==> src/rtl/ivl_uvm_ovl_window_seq.sv <==
// ivl_uvm_ovl_window_seq
//
// Stimulus sequencer for an ovl_window checker. Each accepted request plays out one
// bus write transaction: a write pulse (start_event), the bus grant (test_expr) held
// across a programmable window, then a write-ack pulse (end_event). A single-cycle
// grant drop can be injected inside the window, and the sequencer reports whether the
// downstream checker is expected to fire.
//
// Ports:
//   clock        in   rising-edge clock
//   reset        in   asynchronous active-high reset
//   start        in   transaction request, sampled only when idle
//   win_len      in   number of window cycles between the start and end pulses
//   drop_en      in   enable grant-drop injection
//   drop_at      in   0-based window cycle in which the grant drops
//   start_event  out  write pulse, to checker start_event
//   test_expr    out  bus grant, to checker test_expr
//   end_event    out  write-ack pulse, to checker end_event
//   busy         out  high from the start pulse through the gap cycle
//   done         out  one-cycle completion pulse in the gap cycle
//   expect_fire  out  valid with done; 1 when a drop was injected inside the window
//   txn_count    out  completed-transaction counter, wraps

module ivl_uvm_ovl_window_seq #(
   parameter int unsigned WIN_W = 8,
   parameter int unsigned CNT_W = 16
) (
   input  logic             clock,
   input  logic             reset,
   input  logic             start,
   input  logic [WIN_W-1:0] win_len,
   input  logic             drop_en,
   input  logic [WIN_W-1:0] drop_at,
   output logic             start_event,
   output logic             test_expr,
   output logic             end_event,
   output logic             busy,
   output logic             done,
   output logic             expect_fire,
   output logic [CNT_W-1:0] txn_count
);

   typedef enum logic [2:0] {StIdle, StStart, StWindow, StEnd, StGap} state_e;

   state_e           state_q, state_d;
   logic [WIN_W-1:0] cnt_q, cnt_d;
   logic [WIN_W-1:0] len_q, len_d;
   logic [WIN_W-1:0] at_q, at_d;
   logic             den_q, den_d;
   logic             flag_q, flag_d;
   logic [CNT_W-1:0] count_q, count_d;
   logic             drop_hit;

   logic start_event_q, test_expr_q, end_event_q, busy_q, done_q, expect_fire_q;

   always_comb begin
      state_d  = state_q;
      cnt_d    = cnt_q;
      len_d    = len_q;
      at_d     = at_q;
      den_d    = den_q;
      flag_d   = flag_q;
      count_d  = count_q;
      drop_hit = 1'b0;

      case (state_q)
         StIdle: begin
            if (start) begin
               state_d = StStart;
               len_d   = win_len;
               den_d   = drop_en;
               at_d    = drop_at;
               cnt_d   = '0;
               flag_d  = 1'b0;
            end
         end
         StStart:  state_d = (len_q != '0) ? StWindow : StEnd;
         StWindow: begin
            // len_q is non-zero here, so len_q - 1 cannot underflow
            if (cnt_q == len_q - WIN_W'(1)) begin
               state_d = StEnd;
            end else begin
               cnt_d = cnt_q + WIN_W'(1);
            end
         end
         StEnd:    state_d = StGap;
         StGap:    state_d = StIdle;
         default:  state_d = StIdle;
      endcase

      // Outputs are registered from next-state values, so the drop is decided for the
      // cycle being entered. cnt_d < len_d always holds in the window, which makes an
      // out-of-range drop_at naturally inert.
      drop_hit = (state_d == StWindow) && den_d && (cnt_d == at_d);
      if (drop_hit) begin
         flag_d = 1'b1;
      end
      if (state_d == StGap) begin
         count_d = count_q + CNT_W'(1);
      end
   end

   always_ff @(posedge clock or posedge reset) begin
      if (reset) begin
         state_q       <= StIdle;
         cnt_q         <= '0;
         len_q         <= '0;
         at_q          <= '0;
         den_q         <= 1'b0;
         flag_q        <= 1'b0;
         count_q       <= '0;
         start_event_q <= 1'b0;
         test_expr_q   <= 1'b0;
         end_event_q   <= 1'b0;
         busy_q        <= 1'b0;
         done_q        <= 1'b0;
         expect_fire_q <= 1'b0;
      end else begin
         state_q       <= state_d;
         cnt_q         <= cnt_d;
         len_q         <= len_d;
         at_q          <= at_d;
         den_q         <= den_d;
         flag_q        <= flag_d;
         count_q       <= count_d;
         start_event_q <= (state_d == StStart);
         test_expr_q   <= (state_d == StStart) || (state_d == StEnd) ||
                          ((state_d == StWindow) && !drop_hit);
         end_event_q   <= (state_d == StEnd);
         busy_q        <= (state_d != StIdle);
         done_q        <= (state_d == StGap);
         expect_fire_q <= (state_d == StGap) && flag_d;
      end
   end

   assign start_event = start_event_q;
   assign test_expr   = test_expr_q;
   assign end_event   = end_event_q;
   assign busy        = busy_q;
   assign done        = done_q;
   assign expect_fire = expect_fire_q;
   assign txn_count   = count_q;

endmodule

==> config.mk <==
export PLATFORM = ihp-sg13g2
export DESIGN_NAME = ivl_uvm_ovl_window_seq
export DESIGN_NICKNAME = d
export VERILOG_FILES = /design/src/rtl/ivl_uvm_ovl_window_seq.sv
export SDC_FILE = /design/constraint.sdc
export NUM_CORES = 1
export LEC_CHECK = 0
export BUFFER_PORTS_ARGS = -buffer_cell sg13g2_buf_4
export CORE_MARGIN = 20
export CORE_UTILIZATION = 56
export DETAILED_ROUTE_END_ITERATION = 16
export PLACE_DENSITY = 0.9
export SLEW_MARGIN = 15
export SYNTH_ARGS = -nofsm -noshare
export SYNTH_HDL_FRONTEND = slang
export SYNTH_SLANG_ARGS = --single-unit
==> constraint.sdc <==
create_clock -name clock -period 2.8 [get_ports clock]
set_clock_uncertainty 0.15 [all_clocks]
set_input_delay 0 -clock clock [delete_from_list [all_inputs] [get_ports clock]]
set_output_delay 0 -clock clock [all_outputs]
set_load 0.1 [all_outputs]
==> ihp-sg13g2_excerpts/config.mk <==
# Some lines of ihp-sg13g2/config.mk
# A value set with ?= is a default, which the design's own settings replace.
export DONT_USE_CELLS += \
sg13g2_lgcp_1 \
sg13g2_sighold \
sg13g2_slgcp_1 \
sg13g2_dfrbp_2
export MIN_ROUTING_LAYER    ?= Metal2
export MAX_ROUTING_LAYER    ?= Metal5
==> ihp-sg13g2_excerpts/tech.lef <==
# Some lines of ihp-sg13g2/lef/sg13g2_tech.lef
LAYER Metal1
  TYPE ROUTING ;
  DIRECTION HORIZONTAL ;
  PITCH 0.42 ;
  WIDTH 0.16 ;
END Metal1
LAYER Metal2
  TYPE ROUTING ;
  DIRECTION VERTICAL ;
  PITCH 0.48 ;
  WIDTH 0.20 ;
END Metal2
LAYER Metal3
  TYPE ROUTING ;
  DIRECTION HORIZONTAL ;
  PITCH 0.42 ;
  WIDTH 0.20 ;
END Metal3
LAYER Metal4
  TYPE ROUTING ;
  DIRECTION VERTICAL ;
  PITCH 0.48 ;
  WIDTH 0.20 ;
END Metal4
LAYER Metal5
  TYPE ROUTING ;
  DIRECTION HORIZONTAL ;
  PITCH 0.42 ;
  WIDTH 0.20 ;
END Metal5
# Some lines of ihp-sg13g2/lef/sg13g2_stdcell.lef
SITE CoreSite
  CLASS CORE ;
  SIZE 0.48 BY 3.78 ;
END CoreSite
==> ihp-sg13g2_excerpts/setRC.tcl <==
# Some lines of ihp-sg13g2/setRC.tcl
# Resistance in kohm and capacitance in pF, per um of wire. Final timing uses extracted values instead.
set_layer_rc -layer Metal2 -resistance 2.53519E-03 -capacitance 1.69121E-04
set_layer_rc -layer Metal3 -resistance 1.54329E-03 -capacitance 1.82832E-04
set_layer_rc -layer Metal4 -resistance 6.31424E-04 -capacitance 1.66454E-04
set_layer_rc -layer Metal5 -resistance 6.84051E-04 -capacitance 8.57431E-05
set_wire_rc -signal -resistance 2.07259E-03 -capacitance 1.73072E-04
set_wire_rc -clock -resistance 2.48603E-03 -capacitance 1.44812E-04
==> ihp-sg13g2_excerpts/cells.lib <==
/* Parts of the Liberty data used for synthesis and timing (excerpt, values as in the source). It
   holds, for a selection of cell families, the type with the most total area after synthesis (run
   1). Some cells of the worst setup path after layout (run 1) are included. Delay tables are given
   for some arcs of that path, cut to the rows and columns near its slews and loads. Of an arc's
   conditions, only those that set its delay on the path are kept. The other tables are samples, cut
   to their first index points. Other cells, attributes and tables are omitted. */
/* ihp-sg13g2/lib/sg13g2_stdcell_typ_1p20V_25C.lib */
library (sg13g2_stdcell_typ_1p20V_25C) {
  delay_model : table_lookup;
  capacitive_load_unit (1,pf);
  leakage_power_unit : "1pW";
  time_unit : "1ns";
  voltage_unit : "1V";
  nom_temperature : 25;
  nom_voltage : 1.2;
  operating_conditions (sg13g2_stdcell_typ_1p20V_25C) {
    process : 1;
    temperature : 25;
    voltage : 1.2;
  }
  lu_table_template (TIMING_DELAY_7x7ds1) {
    variable_1 : input_net_transition;
    variable_2 : total_output_net_capacitance;
  }
  power_lut_template (passive_POWER_7x1ds1) {
    variable_1 : input_transition_time;
  }
  cell (sg13g2_a221oi_1) {
    area : 14.5152;
    pin (Y) {
      direction : "output";
      function : "!((A1*A2)+(B1*B2)+C1)";
      max_capacitance : 0.3;
      timing () {
        related_pin : "A1";
        timing_sense : negative_unate;
        timing_type : combinational;
        when : "(A2 * B1 * !B2 * !C1)";
        cell_rise (TIMING_DELAY_7x7ds1) {
          index_1 ("0.0186, 0.0966");
          index_2 ("0.001, 0.0234, 0.039, 0.0648");
          values ( \
            "0.10679, 0.30735, 0.444921, 0.671691", \
            "0.135137, 0.3378, 0.475713, 0.703604" \
          );
        }
      }
    }
    pin (A1) {
      direction : "input";
      capacitance : 0.00296655;
    }
    pin (A2) {
      direction : "input";
      capacitance : 0.00300247;
    }
    pin (B1) {
      direction : "input";
      capacitance : 0.00292453;
    }
    pin (B2) {
      direction : "input";
      capacitance : 0.00302059;
    }
    pin (C1) {
      direction : "input";
      capacitance : 0.0028559;
    }
  }
  cell (sg13g2_buf_1) {
    area : 7.2576;
    pin (X) {
      direction : "output";
      function : "A";
      max_capacitance : 0.3;
      timing () {
        related_pin : "A";
        timing_sense : positive_unate;
        timing_type : combinational;
        cell_rise (TIMING_DELAY_7x7ds1) {
          index_1 ("0.3294, 0.6408, 1.263");
          index_2 ("0.001, 0.0234, 0.039");
          values ( \
            "0.132908, 0.202704, 0.246186", \
            "0.172056, 0.249008, 0.292117", \
            "0.224761, 0.315172, 0.358203" \
          );
        }
      }
    }
    pin (A) {
      direction : "input";
      capacitance : 0.00226339;
    }
  }
  cell (sg13g2_dfrbpq_1) {
    area : 48.9888;
    cell_leakage_power : 510.516;
    pin (Q) {
      direction : "output";
      function : "IQ";
      max_capacitance : 0.3;
      timing () {
        related_pin : "CLK";
        timing_sense : non_unate;
        timing_type : rising_edge;
        cell_fall (TIMING_DELAY_7x7ds1) {
          index_1 ("0.0186, 0.0966, 0.174");
          index_2 ("0.001, 0.0234, 0.039, 0.0648");
          values ( \
            "0.154285, 0.209118, 0.243731, 0.300859", \
            "0.191894, 0.246853, 0.281603, 0.338701", \
            "0.217177, 0.272107, 0.306819, 0.363899" \
          );
        }
      }
    }
    pin (CLK) {
      direction : "input";
      capacitance : 0.00276968;
      internal_power () {
        rise_power (passive_POWER_7x1ds1) {
          index_1 ("0.0186, 0.0966, 0.174");
          values ( \
            "0.0110468, 0.0106605, 0.0106869" \
          );
        }
      }
    }
    pin (D) {
      direction : "input";
      capacitance : 0.00141962;
    }
    pin (RESET_B) {
      direction : "input";
      capacitance : 0.00508666;
    }
    ff (IQ,IQN) {
      clear : "RESET_B'";
      clocked_on : "CLK";
      next_state : "D";
    }
  }
  cell (sg13g2_mux2_1) {
    area : 18.144;
    cell_leakage_power : 246.339;
    pin (X) {
      direction : "output";
      function : "(!S*A0)+(S*A1)";
      max_capacitance : 0.3;
    }
    pin (A0) {
      direction : "input";
      capacitance : 0.00278055;
    }
    pin (A1) {
      direction : "input";
      capacitance : 0.00288461;
    }
    pin (S) {
      direction : "input";
      capacitance : 0.00505031;
    }
  }
  cell (sg13g2_nand3_1) {
    area : 9.072;
    cell_leakage_power : 87.1848;
    pin (Y) {
      direction : "output";
      function : "!(A*B*C)";
      max_capacitance : 0.3;
    }
    pin (A) {
      direction : "input";
      capacitance : 0.00287977;
    }
    pin (B) {
      direction : "input";
      capacitance : 0.00300949;
    }
    pin (C) {
      direction : "input";
      capacitance : 0.00297917;
    }
  }
  cell (sg13g2_nand4_1) {
    area : 10.8864;
    pin (Y) {
      direction : "output";
      function : "!(A*B*C*D)";
      max_capacitance : 0.3;
      timing () {
        related_pin : "D";
        timing_sense : negative_unate;
        timing_type : combinational;
        cell_fall (TIMING_DELAY_7x7ds1) {
          index_1 ("0.0966, 0.174");
          index_2 ("0.001, 0.0234");
          values ( \
            "0.108794, 0.289985", \
            "0.1265, 0.313436" \
          );
        }
      }
    }
    pin (A) {
      direction : "input";
      capacitance : 0.00287103;
    }
    pin (B) {
      direction : "input";
      capacitance : 0.00301034;
    }
    pin (C) {
      direction : "input";
      capacitance : 0.00302907;
    }
    pin (D) {
      direction : "input";
      capacitance : 0.00299934;
    }
  }
  cell (sg13g2_nor4_2) {
    area : 21.7728;
    pin (Y) {
      direction : "output";
      function : "!(A+B+C+D)";
      max_capacitance : 0.6;
      timing () {
        related_pin : "B";
        timing_sense : negative_unate;
        timing_type : combinational;
        cell_rise (TIMING_DELAY_7x7ds1) {
          index_1 ("0.0186, 0.0966");
          index_2 ("0.001, 0.0468");
          values ( \
            "0.106402, 0.381209", \
            "0.131772, 0.407908" \
          );
        }
      }
    }
    pin (A) {
      direction : "input";
      capacitance : 0.00575888;
    }
    pin (B) {
      direction : "input";
      capacitance : 0.00571716;
    }
    pin (C) {
      direction : "input";
      capacitance : 0.00567206;
    }
    pin (D) {
      direction : "input";
      capacitance : 0.00553397;
    }
  }
  cell (sg13g2_xnor2_1) {
    area : 14.5152;
    cell_leakage_power : 194.767;
    pin (Y) {
      direction : "output";
      function : "!(A^B)";
      max_capacitance : 0.3;
    }
    pin (A) {
      direction : "input";
      capacitance : 0.00562179;
    }
    pin (B) {
      direction : "input";
      capacitance : 0.00508831;
    }
  }
  cell (sg13g2_xor2_1) {
    area : 14.5152;
    pin (X) {
      direction : "output";
      function : "(A^B)";
      max_capacitance : 0.3;
      timing () {
        related_pin : "A";
        timing_sense : positive_unate;
        timing_type : combinational;
        when : "!B";
        cell_fall (TIMING_DELAY_7x7ds1) {
          index_1 ("0.0186, 0.0966, 0.174, 0.3294");
          index_2 ("0.001, 0.0234");
          values ( \
            "0.0876569, 0.14919", \
            "0.116582, 0.179129", \
            "0.136023, 0.200303", \
            "0.163493, 0.231387" \
          );
        }
      }
    }
    pin (A) {
      direction : "input";
      capacitance : 0.00574527;
    }
    pin (B) {
      direction : "input";
      capacitance : 0.00513561;
    }
  }
}
The excerpt's cells in the synthesized netlist (run 1)
Instances and area
  dfrbpq_1: count 50, total area 2449.4 um2
  mux2_1: count 18, total area 326.6 um2
  xnor2_1: count 19, total area 275.8 um2
  xor2_1: count 11, total area 159.7 um2
  nand3_1: count 12, total area 108.9 um2
  nand4_1: count 9, total area 98.0 um2
  a221oi_1: count 3, total area 43.5 um2
  buf_1: count 6, total area 43.5 um2
  nor4_2: count 2, total area 43.5 um2
  types not in the excerpt (20): count 109, total area 961.5 um2
  all cells: count 239, total area 4510.5 um2

Worst setup path after layout (run 1), arc by arc
With extracted wires. A load is pins plus wire; the timer also models wire resistance, so a delay can differ from the table's value at that load.
Launch
  path type: reg2reg
  launch clock arrival: 0.2374 ns
Arc by arc
  dfrbpq_1: pins CLK -> Q, edge in and out rise -> fall, input wire delay 0.0000 ns, slew at the input 0.0561 ns, fanout 5, load 0.0235 pF, cell delay 0.2274 ns
  nor4_2: pins A -> Y, edge in and out fall -> rise, input wire delay 0.0001 ns, slew at the input 0.0780 ns, fanout 6, load 0.0274 pF, cell delay 0.2888 ns
  xnor2_1: pins B -> Y, edge in and out rise -> rise, input wire delay 0.0005 ns, slew at the input 0.2801 ns, fanout 1, load 0.0038 pF, cell delay 0.1511 ns
  nand3_1: pins C -> Y, edge in and out rise -> fall, input wire delay 0.0000 ns, slew at the input 0.1035 ns, fanout 1, load 0.0040 pF, cell delay 0.1037 ns
  a221oi_1: pins A1 -> Y, edge in and out fall -> rise, input wire delay 0.0000 ns, slew at the input 0.0716 ns, fanout 8, load 0.0354 pF, cell delay 0.4332 ns
  buf_1: pins A -> X, edge in and out rise -> rise, input wire delay 0.0006 ns, slew at the input 0.4896 ns, fanout 2, load 0.0072 pF, cell delay 0.1734 ns
  nand2b_1: pins A_N -> Y, edge in and out rise -> rise, input wire delay 0.0000 ns, slew at the input 0.0523 ns, fanout 1, load 0.0047 pF, cell delay 0.0773 ns
  nand3_1: pins A -> Y, edge in and out rise -> fall, input wire delay 0.0000 ns, slew at the input 0.0414 ns, fanout 2, load 0.0097 pF, cell delay 0.1058 ns
  xor2_1: pins A -> X, edge in and out fall -> fall, input wire delay 0.0001 ns, slew at the input 0.1092 ns, fanout 1, load 0.0066 pF, cell delay 0.1355 ns
  nor4_2: pins B -> Y, edge in and out fall -> rise, input wire delay 0.0000 ns, slew at the input 0.0650 ns, fanout 1, load 0.0033 pF, cell delay 0.1354 ns
  nand4_1: pins D -> Y, edge in and out rise -> fall, input wire delay 0.0000 ns, slew at the input 0.1031 ns, fanout 3, load 0.0116 pF, cell delay 0.1964 ns
  a21o_1: pins A2 -> X, edge in and out fall -> fall, input wire delay 0.0001 ns, slew at the input 0.1587 ns, fanout 1, load 0.0027 pF, cell delay 0.1543 ns
End of the path
  data arrival time: 2.4214 ns
  required time: 2.7683 ns
  slack: 0.3469 ns

==> impl_metrics.py, run 1 <==
metrics = {
    "run_status": {
        "status": "completed",
    },
    "clocking": {
        "cts-root-to-sink-buffers": 2,
        "tritoncts": "done",
        "cts_h_tree_depth": 3,
        "cts.root.buffer_cell": "sg13g2_buf_4",
        "cts.sinks": 50,
        "post_cts_resized": 0,
        "number_of_buffers_created_by_cts": 9,
        "insertion_delay_of_the_later_clocked_pin_in_the_worst_skew_pair_ns": 0.24,
        "cts_setup_buffers": 0,
        "cts_hold_buf": 19,
        "clkTransAtPathRegs_ns": 0.06,
    },
    "sta": {
        "finalWorstPathRequiredPeriod_ns": 2.45,
        "final_max_slew_viol_count": 0,
        "worstMarginPinSlew_ns": 0.490,
        "final-setup-viol-count": 0,
        "fraction_of_the_cycle_the_final_worst_path_needs_pct": 87.6,
        "setup-tns-final_ns": 0,
        "hold_viol": 0,
        "fanout_violations": 0,
        "maxSlewHeadroom_pct": 80.5,
        "grt_setup_unrepaired": "no",
        "max_freq_mhz": 408,
    },
    "route": {
        "vias_per_cell": 6.09,
        "routedWlPerCell_um": 24.9,
        "dr_vias": 1960,
        "dr.first_iter.drc_count": 134,
        "routed_wirelength_mm": 8.01,
        "antenna_viol_nets_final": 0,
        "route.detailed.drc": 0,
        "first_pass_iters": 4,
    },
    "floorplanning": {
        "floorplan.initialDensity_pct": 58.1,
        "core.rowCount": 23,
        "dieArea_um2": 16800,
        "die_width_um": 130,
        "core-area_um2": 7760,
        "top_level_ports": 42,
        "num_tap_cells": 0,
        "die_h_um": 130,
    },
    "yosys": {
        "synth_top_cells_by_area": "sg13g2_dfrbpq_1 54%, sg13g2_mux2_1 7.2%, sg13g2_xnor2_1 6.1%",
        "ys_ff_latch": 50,
        "mappedNetlistNets": 259,
        "yosysUniqueCellTypes": 29,
        "netlist_area_um2": 4510,
        "synth-seq-area-share_pct": 54.3,
        "mean_cell_area_of_the_mapped_netlist_um2": 18.9,
        "synth.top_cell.area_share_pct": 54.3,
        "synth-main-ff-cell": "sg13g2_dfrbpq_1",
        "synth_largest_area_cell": "sg13g2_dfrbpq_1",
        "synthCells": 239,
        "synth.yosys.warnings": 1,
    },
    "worst_setup_path": {
        "path_class": "flop to flop",
        "worst-endpoint-arrival_ns": 2.42,
        "path_max_fanout": 8,
        "r2r.worst_path.cells": 11,
        "worst_setup_path_start_kind": "flop",
        "crit_path_start": "len_q[0]",
        "critPathCaptureType": "flop",
        "r2r-start": "len_q[0]",
        "r2r_setup_slack_ns": 0.35,
        "cp.required_ns": 2.77,
    },
    "hold_path": {
        "timing.hold.worst.start": "txn_count[15]",
        "worst_hold_path.num_cells": 1,
        "timing.hold.worst.class": "flop to flop",
    },
    "power": {
        "p_leak_uw": 0.181,
        "power_density_nw_per_um2": 449,
        "peakVddDrop_uv": 2890,
    },
    "global_route": {
        "global_route_wire_length_before_repair_mm": 13.0,
        "via_count_of_the_first_global_routing_pass": 2044,
        "grt-ovfl-total": 0,
        "antenna_violations_before_repair": 0,
        "grt_start_max_net_pins": 9,
        "groute.usage.overall_pct": 6.79,
    },
    "final_layout": {
        "n_antenna_cell": 0,
        "final_cell_utilization_of_the_core_pct": 72.5,
        "post_route_cells_drive_above_1_share_pct": 16.5,
        "syn_to_final_growth_pct": 24.8,
        "final_net_count": 338,
    },
    "placement": {
        "port_buffers": 41,
        "detailed_place_hpwl_mm": 6.16,
        "place.gp.congestion": 0.485,
    },
    "job": {
        "timing.max_cap.violations": 0,
    },
}
## area by class of cell
class                   count  area, um^2
multi-input cells         166        1910
clock inverters             6        32.7
flip-flops and latches     50        2450
inverters                  15        81.6
clock buffers               9         131
repair buffers             76        1020
fillers                   315        2130
## registers in the layout (all words and copies together) (netlist names)
register and count:
cnt_q 8, start_event 1, busy 1, expect_fire 1, done 1, len_q 8
at_q 8, txn_count 16, den_q 1, state_q 2, flag_q 1, test_expr 1
end_event 1
## worst max-delay path, cell delays in order (launching register included)
cell and delay, ns:
sg13g2_dfrbpq_1 0.23, sg13g2_nor4_2 0.29, sg13g2_xnor2_1 0.15, sg13g2_nand3_1 0.10, sg13g2_a221oi_1 0.43, sg13g2_buf_1 0.17, sg13g2_nand2b_1 0.08, sg13g2_nand3_1 0.11
sg13g2_xor2_1 0.14, sg13g2_nor4_2 0.14, sg13g2_nand4_1 0.20, sg13g2_a21o_1 0.15
## cell usage after synthesis (3+ instances only)
cell / n
sg13g2_dfrbpq_1: 50
sg13g2_xnor2_1: 19
sg13g2_mux2_1: 18
sg13g2_inv_1: 15
sg13g2_nor2_1: 14
sg13g2_nand2_1: 12
sg13g2_nand3_1: 12
sg13g2_a21oi_1: 11
sg13g2_xor2_1: 11
sg13g2_and2_1: 10
sg13g2_nor3_1: 10
sg13g2_nand4_1: 9
sg13g2_buf_1: 6
sg13g2_o21ai_1: 6
sg13g2_nor2b_1: 5
sg13g2_nand2b_1: 4
sg13g2_a21o_1: 3
sg13g2_a221oi_1: 3
sg13g2_a22oi_1: 3
sg13g2_and3_1: 3
sg13g2_nor4_1: 3
sg13g2_or4_1: 3
## cell usage in the layout (no fill, tap or decap)
cell and n:
sg13g2_buf_4 50, sg13g2_or4_1 3, sg13g2_nand3b_1 1, sg13g2_buf_1 16
sg13g2_nand2b_1 4, sg13g2_o21ai_1 6, sg13g2_nor4_2 2, sg13g2_nor3_1 10
sg13g2_or2_1 1, sg13g2_nor4_1 3, sg13g2_a21o_1 3, sg13g2_nand4_1 9
sg13g2_and2_1 10, sg13g2_xor2_1 11, sg13g2_a21oi_1 11, sg13g2_nand3_1 12
sg13g2_and4_1 2, sg13g2_a22oi_1 3, sg13g2_a221oi_1 3, sg13g2_and3_1 3
sg13g2_nor2b_1 5, sg13g2_xnor2_1 19, sg13g2_dfrbpq_1 50, sg13g2_nor2_1 14
sg13g2_inv_1 21, sg13g2_nand2_1 12, sg13g2_a21oi_2 1, sg13g2_dlygate4sd3_1 19
sg13g2_mux2_1 18
## power breakdown
part           internal [uW]  total, uW  switching (uW)
clock network            125        284             159
logic                    349        859             510
registers               1260       1390             126
## through the flow
| stage | power, uW | area [um^2] | hold WS (ns) | setup WS (ns) | instances |
|---|---|---|---|---|---|
| final | 2530 | 5630 | 0.136 | 0.347 | 322 |
| after global placement | 2210 | 5150 | 0.0364 | 0.488 | 288 |
| after floorplan | 2020 | 4510 | -0.0544 | 0.636 | 239 |
| after global routing | 2640 | 5630 | 0.156 | 0.176 | 322 |
| after detailed placement | 2230 | 5150 | 0.0274 | 0.383 | 288 |
| after CTS | 2530 | 5630 | 0.138 | 0.375 | 322 |
## path summary, 6_finish.rpt
check	to
setup reg to reg	test_expr
hold reg to reg	txn_count[15]
hold / removal	txn_count[15]
setup / recovery	test_expr
min in group asynchronous	txn_count[7]
max in group asynchronous	at_q[7]
## cells by family after synthesis
group                  synth area share, %
AO/OA/AOI/OAI                         6.27
multiplexers                          7.24
buffers and inverters                 3.30
XOR/XNOR                              9.65
flip-flops                            54.3
AND/OR/NAND/NOR                       19.2
## per-layer routing
layer | up-vias | routed length (um) | share of wire [%] | track usage (%)
Metal2 | 873 | 4530 | 57 | 18.7
Metal4 | 0 | 257 | 3.2 | 0.166
Metal3 | 56 | 3220 | 40 | 9.53
Metal1 | 1031 | - | - | -
Metal5 | - | 0 | 0 | 0
(Power assumes the default switching activity.)
==> inputs of run 2 (changes only) <==
--- a/config.mk
+++ b/config.mk
@@ -9,7 +9,7 @@
 export CORE_MARGIN = 20
 export CORE_UTILIZATION = 56
 export DETAILED_ROUTE_END_ITERATION = 16
-export PLACE_DENSITY = 0.9
+export PLACE_DENSITY = 0.81
 export SLEW_MARGIN = 15
 export SYNTH_ARGS = -nofsm -noshare
 export SYNTH_HDL_FRONTEND = slang
==> run 2 against run 1 <==
Against the previous run: via count is 1.3% lower; largest power group unchanged; setup slack lost 0.042 ns; sequential share of layout area is 0.11 points higher; total power decreased by 0.31%; cell count shrank 0.62%; first-iteration DRC count rose by 3.0%; die area is the same; sequential power about the same; non-clock buffer count decreased by 2; fmax decreased by 1.7%; worst hold slack hardly changed; critical path depth did not move.
==> impl_metrics.py, run 2 (synthesis results as in run 1) <==
metrics = {
    "run_status": {
        "status": "completed",
    },
    "power": {
        "peakVddDrop_uv": 3540,
        "p_leak_uw": 0.177,
        "power_density_nw_per_um2": 449,
    },
    "route": {
        "vias_per_cell": 6.05,
        "antenna_viol_nets_final": 0,
        "route.detailed.drc": 0,
        "dr.first_iter.drc_count": 138,
        "first_pass_iters": 4,
        "dr_vias": 1935,
        "routed_wirelength_mm": 7.84,
        "routedWlPerCell_um": 24.5,
    },
    "floorplanning": {
        "floorplan.initialDensity_pct": 58.1,
        "num_tap_cells": 0,
        "top_level_ports": 42,
        "core.rowCount": 23,
        "dieArea_um2": 16800,
        "die_width_um": 130,
        "die_h_um": 130,
        "core-area_um2": 7760,
    },
    "worst_setup_path": {
        "path_max_fanout": 8,
        "crit_path_start": "len_q[1]",
        "critical_path.reg2reg.endpoint": "test_expr",
        "r2r.worst_path.cells": 11,
        "path_class": "flop to flop",
        "worst_setup_path_start_kind": "flop",
        "r2r-start": "len_q[1]",
        "critPathCaptureType": "flop",
        "worst-endpoint-arrival_ns": 2.46,
        "cp.required_ns": 2.77,
        "r2r_setup_slack_ns": 0.30,
    },
    "hold_path": {
        "worst_hold_path.num_cells": 1,
        "hold-path-endpoint": "txn_count[15]",
        "timing.hold.worst.class": "flop to flop",
        "timing.hold.worst.start": "txn_count[15]",
    },
    "sta": {
        "grt_setup_unrepaired": "no",
        "fanout_violations": 0,
        "final-setup-viol-count": 0,
        "hold_viol": 0,
        "final_max_slew_viol_count": 0,
        "finalWorstPathRequiredPeriod_ns": 2.50,
        "setup-tns-final_ns": 0,
        "maxSlewHeadroom_pct": 84.6,
        "max_freq_mhz": 401,
        "worstMarginPinSlew_ns": 0.386,
        "hold_slack_ns": 0.136,
        "fraction_of_the_cycle_the_final_worst_path_needs_pct": 89.1,
    },
    "final_layout": {
        "post_route_cells_drive_above_1_share_pct": 16.6,
        "largest_register_ffs": 16,
        "syn_to_final_growth_pct": 24.5,
        "n_antenna_cell": 0,
        "final_net_count": 336,
        "layout.cells.non_filler": 320,
        "most_frequent_cells_in_the_layout": "50 x sg13g2_dfrbpq_1, 50 x sg13g2_buf_4, 21 x sg13g2_inv_1, 19 x sg13g2_xnor2_1, 19 x sg13g2_dlygate4sd3_1",
    },
    "placement": {
        "place.gp.congestion": 0.478,
        "post-place-cells": 286,
        "detailed_place_hpwl_mm": 5.91,
        "port_buffers": 41,
    },
    "clocking": {
        "cts.sinks": 50,
        "cts-root-to-sink-buffers": 2,
        "cts_h_tree_depth": 3,
        "cts.root.buffer_cell": "sg13g2_buf_4",
        "tritoncts": "done",
        "clkTransAtPathRegs_ns": 0.05,
        "insertion_delay_of_the_later_clocked_pin_in_the_worst_skew_pair_ns": 0.23,
        "post_cts_resized": 0,
        "number_of_buffers_created_by_cts": 9,
    },
    "job": {
        "timing.max_cap.violations": 0,
    },
    "global_route": {
        "global_route_wire_length_before_repair_mm": 12.6,
        "grt_start_max_net_pins": 9,
        "groute.usage.overall_pct": 6.54,
        "grt-ovfl-total": 0,
        "via_count_of_the_first_global_routing_pass": 2016,
        "antenna_violations_before_repair": 0,
    },
}
## run 2: changes by cell type in the layout (fill, tap and decap cells not counted)
cell,delta
sg13g2_buf_1,-2
## run 2: worst max path at each step
stage | end | slack, ns
final | test_expr | 0.30
after global routing | test_expr | 0.09
after CTS | test_expr | 0.35
after detailed placement | test_expr | 0.36
after global placement | test_expr | 0.50
after floorplan | txn_count[15] | 0.64
## run 2: cell type report
class | instances | area (um^2)
Clock buffer | 9 | 131
Clock inverter | 6 | 32.7
Fill cell | 333 | 2150
Timing Repair Buffer | 74 | 1010
Multi-Input combinational cell | 166 | 1910
Inverter | 15 | 81.6
Sequential cell | 50 | 2450
## run 2: where the power goes
group          internal (uW)  switching (uW)
clock                    125             159
sequential              1260             116
combinational            347             514
total                   1730             789
## run 2: timing repair
| action | CTS | global route |
|---|---|---|
| endpoints found under the hold margin | 24 | 0 |
| hold buffers | 19 | 0 |
| setup buffers | 0 | 0 |
## run 2: metrics by stage
step | total power, uW | worst slack [ns] | util [%] | cell area, um^2
2_1_floorplan | 2020 | 0.636 | - | 4510
4_1_cts | 2520 | 0.348 | 72.3 | 5610
3_5_place_dp | 2230 | 0.360 | 66.2 | 5140
3_3_place_gp | 2210 | 0.499 | 66.2 | 5140
5_1_grt | 2640 | 0.0867 | 72.3 | 5610
6_report | 2520 | 0.305 | 72.3 | 5610
## run 2: critical path, stage by stage, from the launching register on
cell and delay [ns]:
sg13g2_dfrbpq_1 0.23, sg13g2_nor4_2 0.30, sg13g2_xnor2_1 0.16, sg13g2_nand3_1 0.10, sg13g2_a221oi_1 0.31, sg13g2_buf_1 0.23
sg13g2_a21oi_2 0.09, sg13g2_mux2_1 0.15, sg13g2_xor2_1 0.12, sg13g2_nor4_2 0.15, sg13g2_nand4_1 0.24, sg13g2_a21o_1 0.17
## run 2: routing by layer
metal,wire (um),vias to the layer above,GRT usage [%]
Metal3,3080,45,8.89
Metal1,-,1023,-
Metal4,188,0,0
Metal2,4570,867,18.6
Metal5,0,-,0
